`config.mk`:
```
export PLATFORM = ihp-sg13g2
export DESIGN_NAME = axil_reg_responder_flat
export DESIGN_NICKNAME = d
export VERILOG_FILES = /design/src/rtl/axil_reg_responder_pkg.sv /design/src/rtl/axil_if.sv /design/src/rtl/axil_reg_responder.sv /design/src/flat_wrapper.sv
export SDC_FILE = /design/constraint.sdc
export NUM_CORES = 1
export LEC_CHECK = 0
export BUFFER_PORTS_ARGS = -buffer_cell sg13g2_buf_2
export CORE_MARGIN = 20
export CORE_UTILIZATION = 45
export CTS_CLUSTER_SIZE = 7
export DETAILED_ROUTE_END_ITERATION = 10
export GPL_ROUTABILITY_DRIVEN = 0
export PLACE_DENSITY = 0.79
export SYNTH_ARGS = -nofsm -noshare
export SYNTH_HDL_FRONTEND = slang
export SYNTH_SLANG_ARGS = --single-unit
```
`constraint.sdc`:
```
create_clock -name clk -period 1.3 [get_ports clk]
set_input_delay 0.13 -clock clk [delete_from_list [all_inputs] [get_ports clk]]
set_output_delay 0.13 -clock clk [all_outputs]
set_load 0.005 [all_outputs]
```
`src/rtl/axil_reg_responder_pkg.sv`:
```
// Shared types and helpers for the AXI-Lite to register-port responder.
package axil_reg_responder_pkg;

    localparam int AXIL_ADDR_W = 32;
    localparam int AXIL_DATA_W = 32;

    typedef enum logic [2:0] {
        ST_IDLE    = 3'd0,
        ST_WR_REQ  = 3'd1,
        ST_RD_REQ  = 3'd2,
        ST_WR_RESP = 3'd3,
        ST_RD_RESP = 3'd4
    } state_e;

    // Width of a counter able to hold 0..cycles; never narrower than one bit.
    function automatic int tmo_cnt_w(input int cycles);
        if (cycles <= 1) begin
            return 1;
        end
        return $clog2(cycles + 1);
    endfunction

endpackage

```
`src/rtl/axil_if.sv`:
```
// Minimal AXI-Lite bundle: address/data/handshake signals only, no resp/prot/strobe.
interface axil_if #(
    parameter int AXI_ADDR_W = 32
);
    logic                  awvalid;
    logic                  awready;
    logic [AXI_ADDR_W-1:0] awaddr;
    logic                  wvalid;
    logic                  wready;
    logic [31:0]           wdata;
    logic                  bvalid;
    logic                  bready;
    logic                  arvalid;
    logic                  arready;
    logic [AXI_ADDR_W-1:0] araddr;
    logic                  rvalid;
    logic                  rready;
    logic [31:0]           rdata;

    modport s (
        input  awvalid, awaddr, wvalid, wdata, bready, arvalid, araddr, rready,
        output awready, wready, bvalid, arready, rvalid, rdata
    );

    modport m (
        output awvalid, awaddr, wvalid, wdata, bready, arvalid, araddr, rready,
        input  awready, wready, bvalid, arready, rvalid, rdata
    );
endinterface

```
`src/rtl/axil_reg_responder.sv`:
```
// AXI-Lite subordinate that turns each write/read into a single req/ack access
// on a simple register port, with an optional ack timeout.
//
// state      | meaning
// -----------+------------------------------------------------------------
// ST_IDLE    | no access in flight; arbitrate between pending write and read
// ST_WR_REQ  | req high with req_wr=1, waiting for ack or timeout
// ST_RD_REQ  | req high with req_wr=0, waiting for ack or timeout
// ST_WR_RESP | bvalid high, waiting for bready
// ST_RD_RESP | rvalid high with captured rdata, waiting for rready
module axil_reg_responder
    import axil_reg_responder_pkg::*;
#(
    parameter int ADDR_W         = 16,
    parameter int TIMEOUT_CYCLES = 255
) (
    input  logic              clk,
    input  logic              rst,
    axil_if.s                 axis,
    output logic              req,
    output logic              req_wr,
    output logic [ADDR_W-1:0] addr,
    output logic [31:0]       wr_data,
    input  logic              ack,
    input  logic [31:0]       rd_data,
    output logic              err_sticky
);

    localparam int             CNT_W   = tmo_cnt_w(TIMEOUT_CYCLES);
    localparam bit             TMO_EN  = (TIMEOUT_CYCLES != 0);
    localparam logic [CNT_W-1:0] TC_LAST =
        CNT_W'((TIMEOUT_CYCLES > 0) ? (TIMEOUT_CYCLES - 1) : 0);

    state_e state_q, state_d;

    logic              aw_full_q, aw_full_d, awready_q, aw_take;
    logic              w_full_q,  w_full_d,  wready_q,  w_take;
    logic              ar_full_q, ar_full_d, arready_q, ar_take;
    logic [ADDR_W-1:0] aw_addr_q, ar_addr_q;
    logic [31:0]       w_data_q;

    logic              wr_done, rd_done, expire;
    logic              wr_elig, rd_elig;

    logic              req_d, req_wr_d, bvalid_q, bvalid_d, rvalid_q, rvalid_d;
    logic              err_d, last_rd_q, last_rd_d;
    logic [ADDR_W-1:0] addr_d;
    logic [31:0]       wr_data_d, rdata_q, rdata_d;
    logic [CNT_W-1:0]  cnt_q, cnt_d;

    // Upper AXI address bits are intentionally dropped.
    if (ADDR_W < AXIL_ADDR_W) begin : g_addr_trunc
        logic unused_addr_hi;
        assign unused_addr_hi = ^{axis.awaddr[AXIL_ADDR_W-1:ADDR_W],
                                  axis.araddr[AXIL_ADDR_W-1:ADDR_W]};
    end

    assign aw_take = axis.awvalid && awready_q;
    assign w_take  = axis.wvalid  && wready_q;
    assign ar_take = axis.arvalid && arready_q;

    assign wr_elig = aw_full_q && w_full_q;
    assign rd_elig = ar_full_q;
    assign expire  = TMO_EN && !ack && (cnt_q == TC_LAST);

    assign axis.awready = awready_q;
    assign axis.wready  = wready_q;
    assign axis.arready = arready_q;
    assign axis.bvalid  = bvalid_q;
    assign axis.rvalid  = rvalid_q;
    assign axis.rdata   = rdata_q;

    // Next fullness of the three holding registers: consume on completion, fill on handshake.
    always_comb begin
        aw_full_d = aw_full_q;
        w_full_d  = w_full_q;
        ar_full_d = ar_full_q;
        if (wr_done) begin
            aw_full_d = 1'b0;
            w_full_d  = 1'b0;
        end
        if (rd_done) begin
            ar_full_d = 1'b0;
        end
        if (aw_take) aw_full_d = 1'b1;
        if (w_take)  w_full_d  = 1'b1;
        if (ar_take) ar_full_d = 1'b1;
    end

    // Holding registers; ready flops mirror the inverse of fullness.
    always_ff @(posedge clk) begin
        if (rst) begin
            aw_full_q <= 1'b0;
            w_full_q  <= 1'b0;
            ar_full_q <= 1'b0;
            awready_q <= 1'b1;
            wready_q  <= 1'b1;
            arready_q <= 1'b1;
            aw_addr_q <= '0;
            ar_addr_q <= '0;
            w_data_q  <= '0;
        end else begin
            aw_full_q <= aw_full_d;
            w_full_q  <= w_full_d;
            ar_full_q <= ar_full_d;
            awready_q <= !aw_full_d;
            wready_q  <= !w_full_d;
            arready_q <= !ar_full_d;
            if (aw_take) aw_addr_q <= axis.awaddr[ADDR_W-1:0];
            if (ar_take) ar_addr_q <= axis.araddr[ADDR_W-1:0];
            if (w_take)  w_data_q  <= axis.wdata;
        end
    end

    // Next state and next values of every registered output.
    always_comb begin
        state_d   = state_q;
        req_d     = req;
        req_wr_d  = req_wr;
        addr_d    = addr;
        wr_data_d = wr_data;
        bvalid_d  = bvalid_q;
        rvalid_d  = rvalid_q;
        rdata_d   = rdata_q;
        err_d     = err_sticky;
        last_rd_d = last_rd_q;
        cnt_d     = cnt_q;
        wr_done   = 1'b0;
        rd_done   = 1'b0;

        case (state_q)
            ST_IDLE: begin
                // On a conflict the type not granted last wins.
                if (wr_elig && (!rd_elig || last_rd_q)) begin
                    state_d   = ST_WR_REQ;
                    req_d     = 1'b1;
                    req_wr_d  = 1'b1;
                    addr_d    = aw_addr_q;
                    wr_data_d = w_data_q;
                    last_rd_d = 1'b0;
                    cnt_d     = '0;
                end else if (rd_elig) begin
                    state_d   = ST_RD_REQ;
                    req_d     = 1'b1;
                    req_wr_d  = 1'b0;
                    addr_d    = ar_addr_q;
                    last_rd_d = 1'b1;
                    cnt_d     = '0;
                end
            end
            ST_WR_REQ: begin
                if (!ack) cnt_d = cnt_q + CNT_W'(1);
                if (ack || expire) begin
                    state_d  = ST_WR_RESP;
                    req_d    = 1'b0;
                    bvalid_d = 1'b1;
                    wr_done  = 1'b1;
                    if (expire) err_d = 1'b1;
                end
            end
            ST_RD_REQ: begin
                if (!ack) cnt_d = cnt_q + CNT_W'(1);
                if (ack || expire) begin
                    state_d  = ST_RD_RESP;
                    req_d    = 1'b0;
                    rvalid_d = 1'b1;
                    rd_done  = 1'b1;
                    rdata_d  = ack ? rd_data : 32'h0000_0000;
                    if (expire) err_d = 1'b1;
                end
            end
            ST_WR_RESP: begin
                if (axis.bready) begin
                    state_d  = ST_IDLE;
                    bvalid_d = 1'b0;
                end
            end
            ST_RD_RESP: begin
                if (axis.rready) begin
                    state_d  = ST_IDLE;
                    rvalid_d = 1'b0;
                end
            end
            default: begin
                state_d  = ST_IDLE;
                req_d    = 1'b0;
                bvalid_d = 1'b0;
                rvalid_d = 1'b0;
            end
        endcase
    end

    // FSM state and all output flops.
    always_ff @(posedge clk) begin
        if (rst) begin
            state_q    <= ST_IDLE;
            req        <= 1'b0;
            req_wr     <= 1'b0;
            addr       <= '0;
            wr_data    <= '0;
            bvalid_q   <= 1'b0;
            rvalid_q   <= 1'b0;
            rdata_q    <= '0;
            err_sticky <= 1'b0;
            last_rd_q  <= 1'b1;
            cnt_q      <= '0;
        end else begin
            state_q    <= state_d;
            req        <= req_d;
            req_wr     <= req_wr_d;
            addr       <= addr_d;
            wr_data    <= wr_data_d;
            bvalid_q   <= bvalid_d;
            rvalid_q   <= rvalid_d;
            rdata_q    <= rdata_d;
            err_sticky <= err_d;
            last_rd_q  <= last_rd_d;
            cnt_q      <= cnt_d;
        end
    end

endmodule

```
`src/flat_wrapper.sv`:
```
// flat-port wrapper written by rule: the top's interface ports become plain ports
module axil_reg_responder_flat import axil_reg_responder_pkg::*;
#(
    parameter int ADDR_W         = 16,
    parameter int TIMEOUT_CYCLES = 255
)
  (clk, rst, req, req_wr, addr, wr_data, ack, rd_data, err_sticky, axis_awvalid, axis_awaddr, axis_wvalid, axis_wdata, axis_bready, axis_arvalid, axis_araddr, axis_rready, axis_awready, axis_wready, axis_bvalid, axis_arready, axis_rvalid, axis_rdata);
  axil_if axis_i ();
  input  logic clk;
  input  logic rst;
  output logic req;
  output logic req_wr;
  output logic [ADDR_W-1:0] addr;
  output logic [31:0] wr_data;
  input  logic ack;
  input  logic [31:0] rd_data;
  output logic err_sticky;
  input wire logic [$bits(axis_i.awvalid)-1:0] axis_awvalid;
  input wire logic [$bits(axis_i.awaddr)-1:0] axis_awaddr;
  input wire logic [$bits(axis_i.wvalid)-1:0] axis_wvalid;
  input wire logic [$bits(axis_i.wdata)-1:0] axis_wdata;
  input wire logic [$bits(axis_i.bready)-1:0] axis_bready;
  input wire logic [$bits(axis_i.arvalid)-1:0] axis_arvalid;
  input wire logic [$bits(axis_i.araddr)-1:0] axis_araddr;
  input wire logic [$bits(axis_i.rready)-1:0] axis_rready;
  output wire logic [$bits(axis_i.awready)-1:0] axis_awready;
  output wire logic [$bits(axis_i.wready)-1:0] axis_wready;
  output wire logic [$bits(axis_i.bvalid)-1:0] axis_bvalid;
  output wire logic [$bits(axis_i.arready)-1:0] axis_arready;
  output wire logic [$bits(axis_i.rvalid)-1:0] axis_rvalid;
  output wire logic [$bits(axis_i.rdata)-1:0] axis_rdata;
  assign axis_i.awvalid = axis_awvalid;
  assign axis_i.awaddr = axis_awaddr;
  assign axis_i.wvalid = axis_wvalid;
  assign axis_i.wdata = axis_wdata;
  assign axis_i.bready = axis_bready;
  assign axis_i.arvalid = axis_arvalid;
  assign axis_i.araddr = axis_araddr;
  assign axis_i.rready = axis_rready;
  assign axis_awready = axis_i.awready;
  assign axis_wready = axis_i.wready;
  assign axis_bvalid = axis_i.bvalid;
  assign axis_arready = axis_i.arready;
  assign axis_rvalid = axis_i.rvalid;
  assign axis_rdata = axis_i.rdata;
  axil_reg_responder #(.ADDR_W(ADDR_W), .TIMEOUT_CYCLES(TIMEOUT_CYCLES)) u_core (.clk(clk), .rst(rst), .axis(axis_i), .req(req), .req_wr(req_wr), .addr(addr), .wr_data(wr_data), .ack(ack), .rd_data(rd_data), .err_sticky(err_sticky));
endmodule
```
# ---- Word level (Yosys, flattened, before mapping)
# Index checks and enable logic that the tools add are counted.
# W data, S select, Z words.
dict set report totals {
  input_bits 136
  word_cells 100
  regBits 167
  out_inout_bits 88
}
dict set report classes {
  bitwise 3
  muxes 35
  n_addsub 1
  eq_ne 12
  n_reduce_logical 29
}
# op count
set ops {}
lappend ops {{$mux W16} 2}
lappend ops {{$mux W32} 1}
lappend ops {{$mux W8} 3}
lappend ops {{$mux W1} 18}
lappend ops {{$mux W3} 6}
lappend ops {{$pmux W8 S2} 1}
lappend ops {{$pmux W3 S5} 1}
lappend ops {{$reduce_and A3 Y1} 5}
lappend ops {{$pmux W1 S3} 3}
lappend ops {{$add A8 B1 Y8 const B} 1}
lappend ops {{$eq A8 B8 Y1 const B} 1}
lappend ops {{$eq A3 B2 Y1 const B} 2}
lappend ops {{$logic_and A1 B1 Y1} 6}
lappend ops {{$ne A2 B1 Y1 const B} 3}
lappend ops {{$ne A2 B2 Y1 const B} 3}
lappend ops {{$reduce_and A2 Y1} 3}
lappend ops {{$reduce_or A3 Y1} 2}
lappend ops {{$logic_not A1 Y1} 5}
lappend ops {{$reduce_and A5 Y1} 1}
lappend ops {{$reduce_bool A2 Y1} 2}
lappend ops {{$reduce_or A2 Y1} 2}
lappend ops {{$eq A3 B1 Y1 const B} 1}
lappend ops {{$eq A3 B3 Y1 const B} 1}
lappend ops {{$logic_not A3 Y1} 1}
lappend ops {{other kinds (3)} 6}

# ---- Depth between registers and ports, before layout
# Gate-level depths: netlist of the first run.
dict set report depth {
  depth_word 8
  mapped_depth 8
  ltp_nobuf 5
}

# ---- Least setup slack after synthesis of the first run
# Ideal clock, no wire load.
dict set report synth_timing {
  path_kind {register -> register}
  from {reg u_core.state_q[2]}
  to {reg u_core.addr[10]}
  period_less_slack_ps 1082
  arrival_ps 959
  stages_incl_launch_ff 9
  setup_slack_ps 218
  path_buffers 3
  required_ps 1178
  setup_ps 122
  path_cell_list {dfrbpq_1 -> buf_8 -> nor3_1 -> nor2b_1 -> buf_8 -> buf_8 -> and3_1 -> a221oi_1 -> nor2_1}
}
dict set report synth_between {
  elab_chain_cells 2
}
# element line_no
set synth_lines {}
lappend synth_lines {{start, declared} axil_reg_responder.sv:34} ;# state_e state_q, state_d;
lappend synth_lines {{start signal, assigned} axil_reg_responder.sv:208} ;# state_q <= state_d;
lappend synth_lines {{$logic_not A3 Y1} axil_reg_responder.sv:131} ;# case (state_q)
lappend synth_lines {{$reduce_and A2 Y1 (no source line)} --}
lappend synth_lines {{end signal, assigned} axil_reg_responder.sv:211} ;# addr <= addr_d;
lappend synth_lines {{end, declared} axil_reg_responder.sv:22} ;# output logic [ADDR_W-1:0] addr,
# Every way passes these cells.
# A chain may end at the register's enable or synchronous reset.

# ---- Final worst setup path of the first run
dict set report layout_timing {
  from {reg u_core.state_q[1]}
  to {reg u_core.state_q[1]}
}
dict set report layout_between {
  elab_chain_cells 3
  elab_cells_between_ends 12
  classes_between {9 x eq/ne; 1 x mux; 2 x reduce/logical}
}
# element line_no
set layout_lines {}
lappend layout_lines {{$eq A3 B1 Y1, or another cell as far along} axil_reg_responder.sv:131}
lappend layout_lines {{$ne A2 B1 Y1 (no source line), or another cell as far along} --}
lappend layout_lines {{$reduce_and A5 Y1 (no source line)} --}
# Several ways; a longest one is shown, not always the timed one.

==> out/results.txt, run 1 <==
run status = complete, but fails checks
failing checks = fanout limit
Final Max Tran Viols = 0
Place WS = 0.009272 ns
Synth cell types = 29
Worst-path clk slew = 0.03 ns
# Taps = 0
part of the cycle the worst path needs = 0.9466
crit start category = flop
Seq cells post-synth = 167
CP required = 1.55 ns
post-detail-place hpwl = 21770 µm
Pleak = 716.5 nW
RR Endpoint = u_core.state_q[1]
Post-Layout Cell Count = 1287
share of cells above drive strength 1 = 0.2090
Metal3 wire length = 11200 µm
WP buf/inv = 1
post-synthesis sequential area ratio = 0.6111
Metal4 WL = 1354 µm
Worst Hold End = u_core.state_q[0]
critical-path cell list = buf_2 -> nand2b_1 -> a21oi_1 -> nor2b_1 -> nor3_1 -> mux2_1
Hold Path Origin = axis_bready
number of diodes = 0
routed vias/inst = 5.162
design area = 19630 µm²
via count = 6644
die height = 212.5 µm
final net count = 1418
mapped cell area = 13390 µm²
final worst slack = 0.06938 ns
Pwr Total = 14.27 mW
Total Wirelength = 30080 µm
endpoints failing hold = 0
max frequency = 812.6 MHz
routed len/inst = 23.37 µm
die area = 45150 µm²
Post-Place Cell Area = 16430 µm²
Reg-to-Reg Start = u_core.state_q[1]
Buffers on Ports = 191
Seq. cell area = 8181 µm²
Worst-Skew Late Latency = 0.37 ns
P&R area growth vs syn = 46.67%
slowest stage delay, CP = 0.26 ns
Pwr Density = 727.0 nW/µm²
CP startpoint = u_core.state_q[1]
FILL cells = 1286
worst-case clock buffer depth = 3
max-fanout violation count = 1
total track usage = 0.08824
Max-cap violations = 0
global-route wire length before repair = 45770 µm
TritonRoute pass-1 iters = 4
WS Path Type = reg2reg
clock period minus worst slack = 1.231 ns
Crit path max-delay family = simple AND/OR/NAND/NOR gates
slowest stage cell on the critical path = dfrbpq_1
largest net degree at the start of global routing = 17
Starting Density = 0.4684
vias in the first global route = 6720
YS warnings = 1
Worst IR Drop VDD = 0.01304 V
H-Tree Depth = 5
CTS tree = built
Worst EP arrival = 1.48 ns
row count = 44
hold crit path type = in2reg
Syn Area/Cell = 18.19 µm²
final setup fails = 0
# IOs = 224
placed cell count = 1128
antenna viol nets, final = 0
cells after synthesis = 736
reg2reg path depth = 6
DRC Markers = 0
setup_tns = 0 ns
clk_skew = 0.005237 ns
RSZ-0062 raised after global routing = false
CTS Root Cell = buf_8
Crit. End Element = flop
global route total overflow = 0
Multi-input gate area = 4560 µm²
initial antenna violation count = 0
worst slew pin tran = 0.2294 ns
total clock sinks = 167
ys flop type = dfrbpq_1
reg-to-reg setup timing slack = 0.07 ns
hold path cells = 4
TritonCTS buffer count = 49
CP Max Fanout = 8
Slew HR = 0.9085
DR iter-0 viols = 324
core region area = 28580 µm²
Metal2 wire length = 17530 µm
die width = 212.5 µm
==> flip-flops by register name, summed over array words and instances (netlist names), 3 cells and up <==
register,count
u_core.aw_addr_q,16
u_core.addr,16
u_core.ar_addr_q,16
u_core.state_q,3
u_core.wr_data,32
u_core.axis.rdata,32
u_core.w_data_q,32
u_core.cnt_q,8
==> cell type report <==
| class | count | share of cell area |
|---|---|---|
| Clock buffer | 49 | 0.07661 |
| Tie cell | 167 | 0.06173 |
| Clock inverter | 7 | 0.001941 |
| Sequential cell | 167 | 0.4167 |
| Multi-Input combinational cell | 507 | 0.2322 |
| Inverter | 5 | 0.001386 |
| Timing Repair Buffer | 385 | 0.2094 |
==> cell usage after synthesis, types with 2 or more instances <==
library cell	number	area [µm²]
nor3_1	4	36.29
nand2b_1	9	81.65
a221oi_1	19	275.8
nor2_1	30	217.7
o21ai_1	12	108.9
nand3b_1	5	63.50
inv_1	5	27.22
buf_2	12	108.9
or3_1	2	25.40
or3_2	2	29.03
and2_1	37	335.7
nor2b_1	5	45.36
a21o_1	33	419.1
buf_8	10	235.9
nand2_1	204	1481
dfrbpq_1	167	8181
and3_1	17	215.9
a21oi_1	113	1025
buf_4	6	87.09
nand3_1	4	36.29
or2_1	5	45.36
buf_1	28	203.2
==> timing repair <==
action | 4_1_cts | 5_1_grt
setup buffers | 2 | 4
pin swaps | 1 | 2
setup endpoints to repair | 2 | 79
hold endpoints to repair | 97 | 0
gates resized for setup | 0 | 6
hold buffers | 97 | 0
==> stage by stage <==
stage / hold WS (ns) / utilization
after global routing: 0.01258 / 0.6870
after global placement: 0.2770 / 0.5745
after detailed placement: 0.2808 / 0.5750
after floorplan: 0.2358 / -
after CTS: 0.01514 / 0.6849
final: 0.03178 / 0.6870
==> where the power goes <==
part | internal, mW | switching, mW
clock network | 3.66 | 1.67
registers | 7.40 | 0.133
logic | 0.695 | 0.706
==> tightest hold or removal path, delay by kind of cell <==
family                 cells  cell delay (ns)
AOI/OAI and AO/OA          1             0.07
buffers and inverters      1             0.07
and+or+nand+nor            2             0.09
==> cell usage in the layout, fill, tap and decap left out, drive strengths merged, types with 2 or more instances in the layout <==
master and instances:
a21oi 113, and3 17, nand3 4, tiehi 167, a221oi 19, inv 12
and2 37, nor3 5, dfrbpq 167, buf 337, nor2b 6, nand2 204
or2 5, or3 4, a21o 33, o21ai 12, nand3b 5, dlygate4sd3 97
nor2 30, nor4 2, nand2b 9
==> worst max-delay path by stage <==
| stage | to | slack (ns) | cells after the start |
|---|---|---|---|
| 6_report | u_core.state_q[1] | 0.07 | 6 |
| 3_3_place_gp | u_core.axis.rdata[16] | 0.04 | 6 |
| 3_5_place_dp | u_core.axis.rdata[16] | 0.009 | 6 |
| 5_1_grt | u_core.state_q[1] | 0.0007 | 6 |
| 2_1_floorplan | u_core.addr[10] | 0.22 | 8 |
| 4_1_cts | u_core.axis.rdata[18] | 0.008 | 6 |
==> cell families (layout without fill, tap and decap cells) <==
kind of cell           Yosys count  in the layout  share of synthesized area
AO/OA/AOI/OAI                  177            177                     0.1366
XOR/XNOR                         1              1                   0.001084
buffers and inverters           61            446                    0.04947
flip-flops                     167            167                     0.6111
multiplexers                     1              1                   0.001355
other                            1            167                  0.0005422
AND/OR/NAND/NOR                328            328                     0.1998
==> metal layers <==
metal | vias to the layer above | global-route usage | part of all wire
Metal1 | 3529 | - | -
Metal3 | 142 | 0.1166 | 0.37
Metal2 | 2973 | 0.2460 | 0.58
Metal4 | 0 | 0.006200 | 0.045
Metal5 | - | 0 | 0
Power figures use the tool's default switching activity.
==> inputs of run 2 (changes only) <==
--- a/config.mk
+++ b/config.mk
@@ -11,6 +11,7 @@
 export CTS_CLUSTER_SIZE = 7
 export DETAILED_ROUTE_END_ITERATION = 10
 export GPL_ROUTABILITY_DRIVEN = 0
+export GPL_TIMING_DRIVEN = 0
 export PLACE_DENSITY = 0.79
 export SYNTH_ARGS = -nofsm -noshare
 export SYNTH_HDL_FRONTEND = slang
==> out/results.txt, run 2 (same netlist as run 1, synthesis figures left out) <==
run status = complete, but fails checks
failing checks = fanout limit
number of diodes = 0 (unchanged)
CTS tree = built
routed len/inst = 25.46 µm (+8.9%)
clock period minus worst slack = 1.235 ns (+0.004396 ns)
total clock sinks = 167 (unchanged)
global route total overflow = 0 (unchanged)
endpoints failing hold = 0 (unchanged)
row count = 44 (unchanged)
global-route wire length before repair = 49260 µm (+7.6%)
antenna viol nets, final = 0 (unchanged)
H-Tree Depth = 5 (unchanged)
Pwr Density = 723.1 nW/µm² (-0.55%)
RSZ-0062 raised after global routing = true
TritonRoute pass-1 iters = 5 (+1)
Worst-Skew Late Latency = 0.37 ns (about the same)
Final Max Tran Viols = 0 (unchanged)
Crit. End Element = flop
die height = 212.5 µm (unchanged)
routed vias/inst = 5.273 (+2.1%)
total track usage = 0.09605 (+0.007807)
commonest non-fill, non-tap cells in the layout = 207 x buf_2, 203 x nand2_1, 167 x tiehi, 162 x dfrbpq_1, 112 x a21oi_1
CP required = 1.55 ns (about the same)
die width = 212.5 µm (unchanged)
final setup fails = 0 (unchanged)
TritonCTS buffer count = 49 (unchanged)
CP Max Fanout = 8 (unchanged)
clk_skew = 0.006459 ns (+0.001222 ns)
Post-Place Cell Area = 16650 µm² (+1.3%)
Worst EP arrival = 1.48 ns (about the same)
crit start category = flop
DRC Markers = 0 (unchanged)
die area = 45150 µm² (unchanged)
P&R area growth vs syn = 50.70%
Worst-path clk slew = 0.03 ns (about the same)
commonest non-fill, non-tap cell in the layout = buf_2
# IOs = 224 (unchanged)
largest net degree at the start of global routing = 17 (unchanged)
hold crit path type = in2reg
design area = 20170 µm² (+2.8%)
worst slew pin tran = 0.2481 ns (+0.01870 ns)
max frequency = 809.7 MHz (-0.36%)
Starting Density = 0.4684 (unchanged)
CTS Root Cell = buf_8
Worst IR Drop VDD = 0.01433 V (+9.9%)
core region area = 28580 µm² (unchanged)
WS Path Type = reg2reg
part of the cycle the worst path needs = 0.9500 (+0.003382)
Pleak = 697.9 nW (-2.6%)
Buffers on Ports = 189 (-1.0%)
Max-cap violations = 0 (unchanged)
final net count = 1441 (+1.6%)
Total Wirelength = 33350 µm (+11%)
max-fanout violation count = 1 (unchanged)
DR iter-0 viols = 328 (+1.2%)
via count = 6907 (+4.0%)
vias in the first global route = 6905 (+2.8%)
share of cells above drive strength 1 = 0.2359 (+0.02686)
Slew HR = 0.9010 (-0.007456)
Post-Layout Cell Count = 1310 (+1.8%)
placed cell count = 1138 (+0.89%)
initial antenna violation count = 0 (unchanged)
# Taps = 0 (unchanged)
post-detail-place hpwl = 23920 µm (+9.9%)
worst-case clock buffer depth = 3 (unchanged)
setup_tns = 0 ns (unchanged)
==> run 2: changes by cell type in the layout (fill, tap and decap cells not counted), sizes merged <==
cell / change
buf: +23
==> run 2: layout make-up <==
| class | count | area (µm²) |
|---|---|---|
| Sequential cell | 167 | 8190 |
| Multi-Input combinational cell | 507 | 4585 |
| Clock buffer | 49 | 1504 |
| Buffer | 55 | 640.5 |
| Clock inverter | 7 | 38.10 |
| Timing Repair Buffer | 353 | 3977 |
| Inverter | 5 | 27.22 |
| Tie cell | 167 | 1212 |
| Fill cell | 1247 | 8406 |
==> run 2: final timing paths <==
path,from,end,slack (ns),depth (start not counted)
max reg2reg,u_core.state_q[0],u_core.axis.rdata[4],0.06,10
max,u_core.state_q[0],u_core.axis.rdata[4],0.06,10
min reg2reg,u_core.w_data_q[14],u_core.wr_data[14],0.29,2
min,rst,u_core.cnt_q[4],0.02,4
==> run 2: timing repair <==
action / 4_1_cts / 5_1_grt
setup buffers: 12 / 10
hold endpoints to repair: 98 / 0
gates resized for setup: 35 / 28
pin swaps: 5 / 7
setup endpoints to repair: 75 / 75
hold buffers: 97 / 0
==> run 2: where the power goes <==
part	switching [mW]	total, mW	internal [mW]
sequential	0.129	7.54	7.41
combinational	0.798	1.68	0.884
clock	1.70	5.37	3.66
total	2.63	14.6	12.0
==> run 2: routing by layer <==
metal	wire, µm	share of wire	vias to the layer above	global-route usage
Metal5	0	0	-	0
Metal4	1586	0.048	0	0.004035
Metal3	13070	0.39	178	0.1343
Metal2	18690	0.56	3147	0.2610
Metal1	-	-	3582	-
==> run 2: stage by stage <==
| step | total power, mW | util | setup WS, ns | hold slack (ns) |
|---|---|---|---|---|
| final | 14.59 | 0.7059 | 0.06499 | 0.02416 |
| after detailed placement | 8.901 | 0.5825 | -0.3285 | 0.2804 |
| after global routing | 15.01 | 0.7059 | -0.01825 | 0.01674 |
| after floorplan | 8.325 | - | 0.2183 | 0.2358 |
| after global placement | 8.787 | 0.5705 | 0.04055 | 0.2770 |
| after CTS | 14.54 | 0.6997 | -0.02683 | 0.007791 |
==> run 2: critical path, stage by stage (launching register included) <==
cell      delay, ns
dfrbpq_2       0.19
buf_4          0.10
buf_8          0.08
nand2b_2       0.10
nor2_1         0.04
o21ai_1        0.05
nor2b_2        0.16
buf_8          0.11
buf_8          0.07
buf_4          0.10
a21o_1         0.12
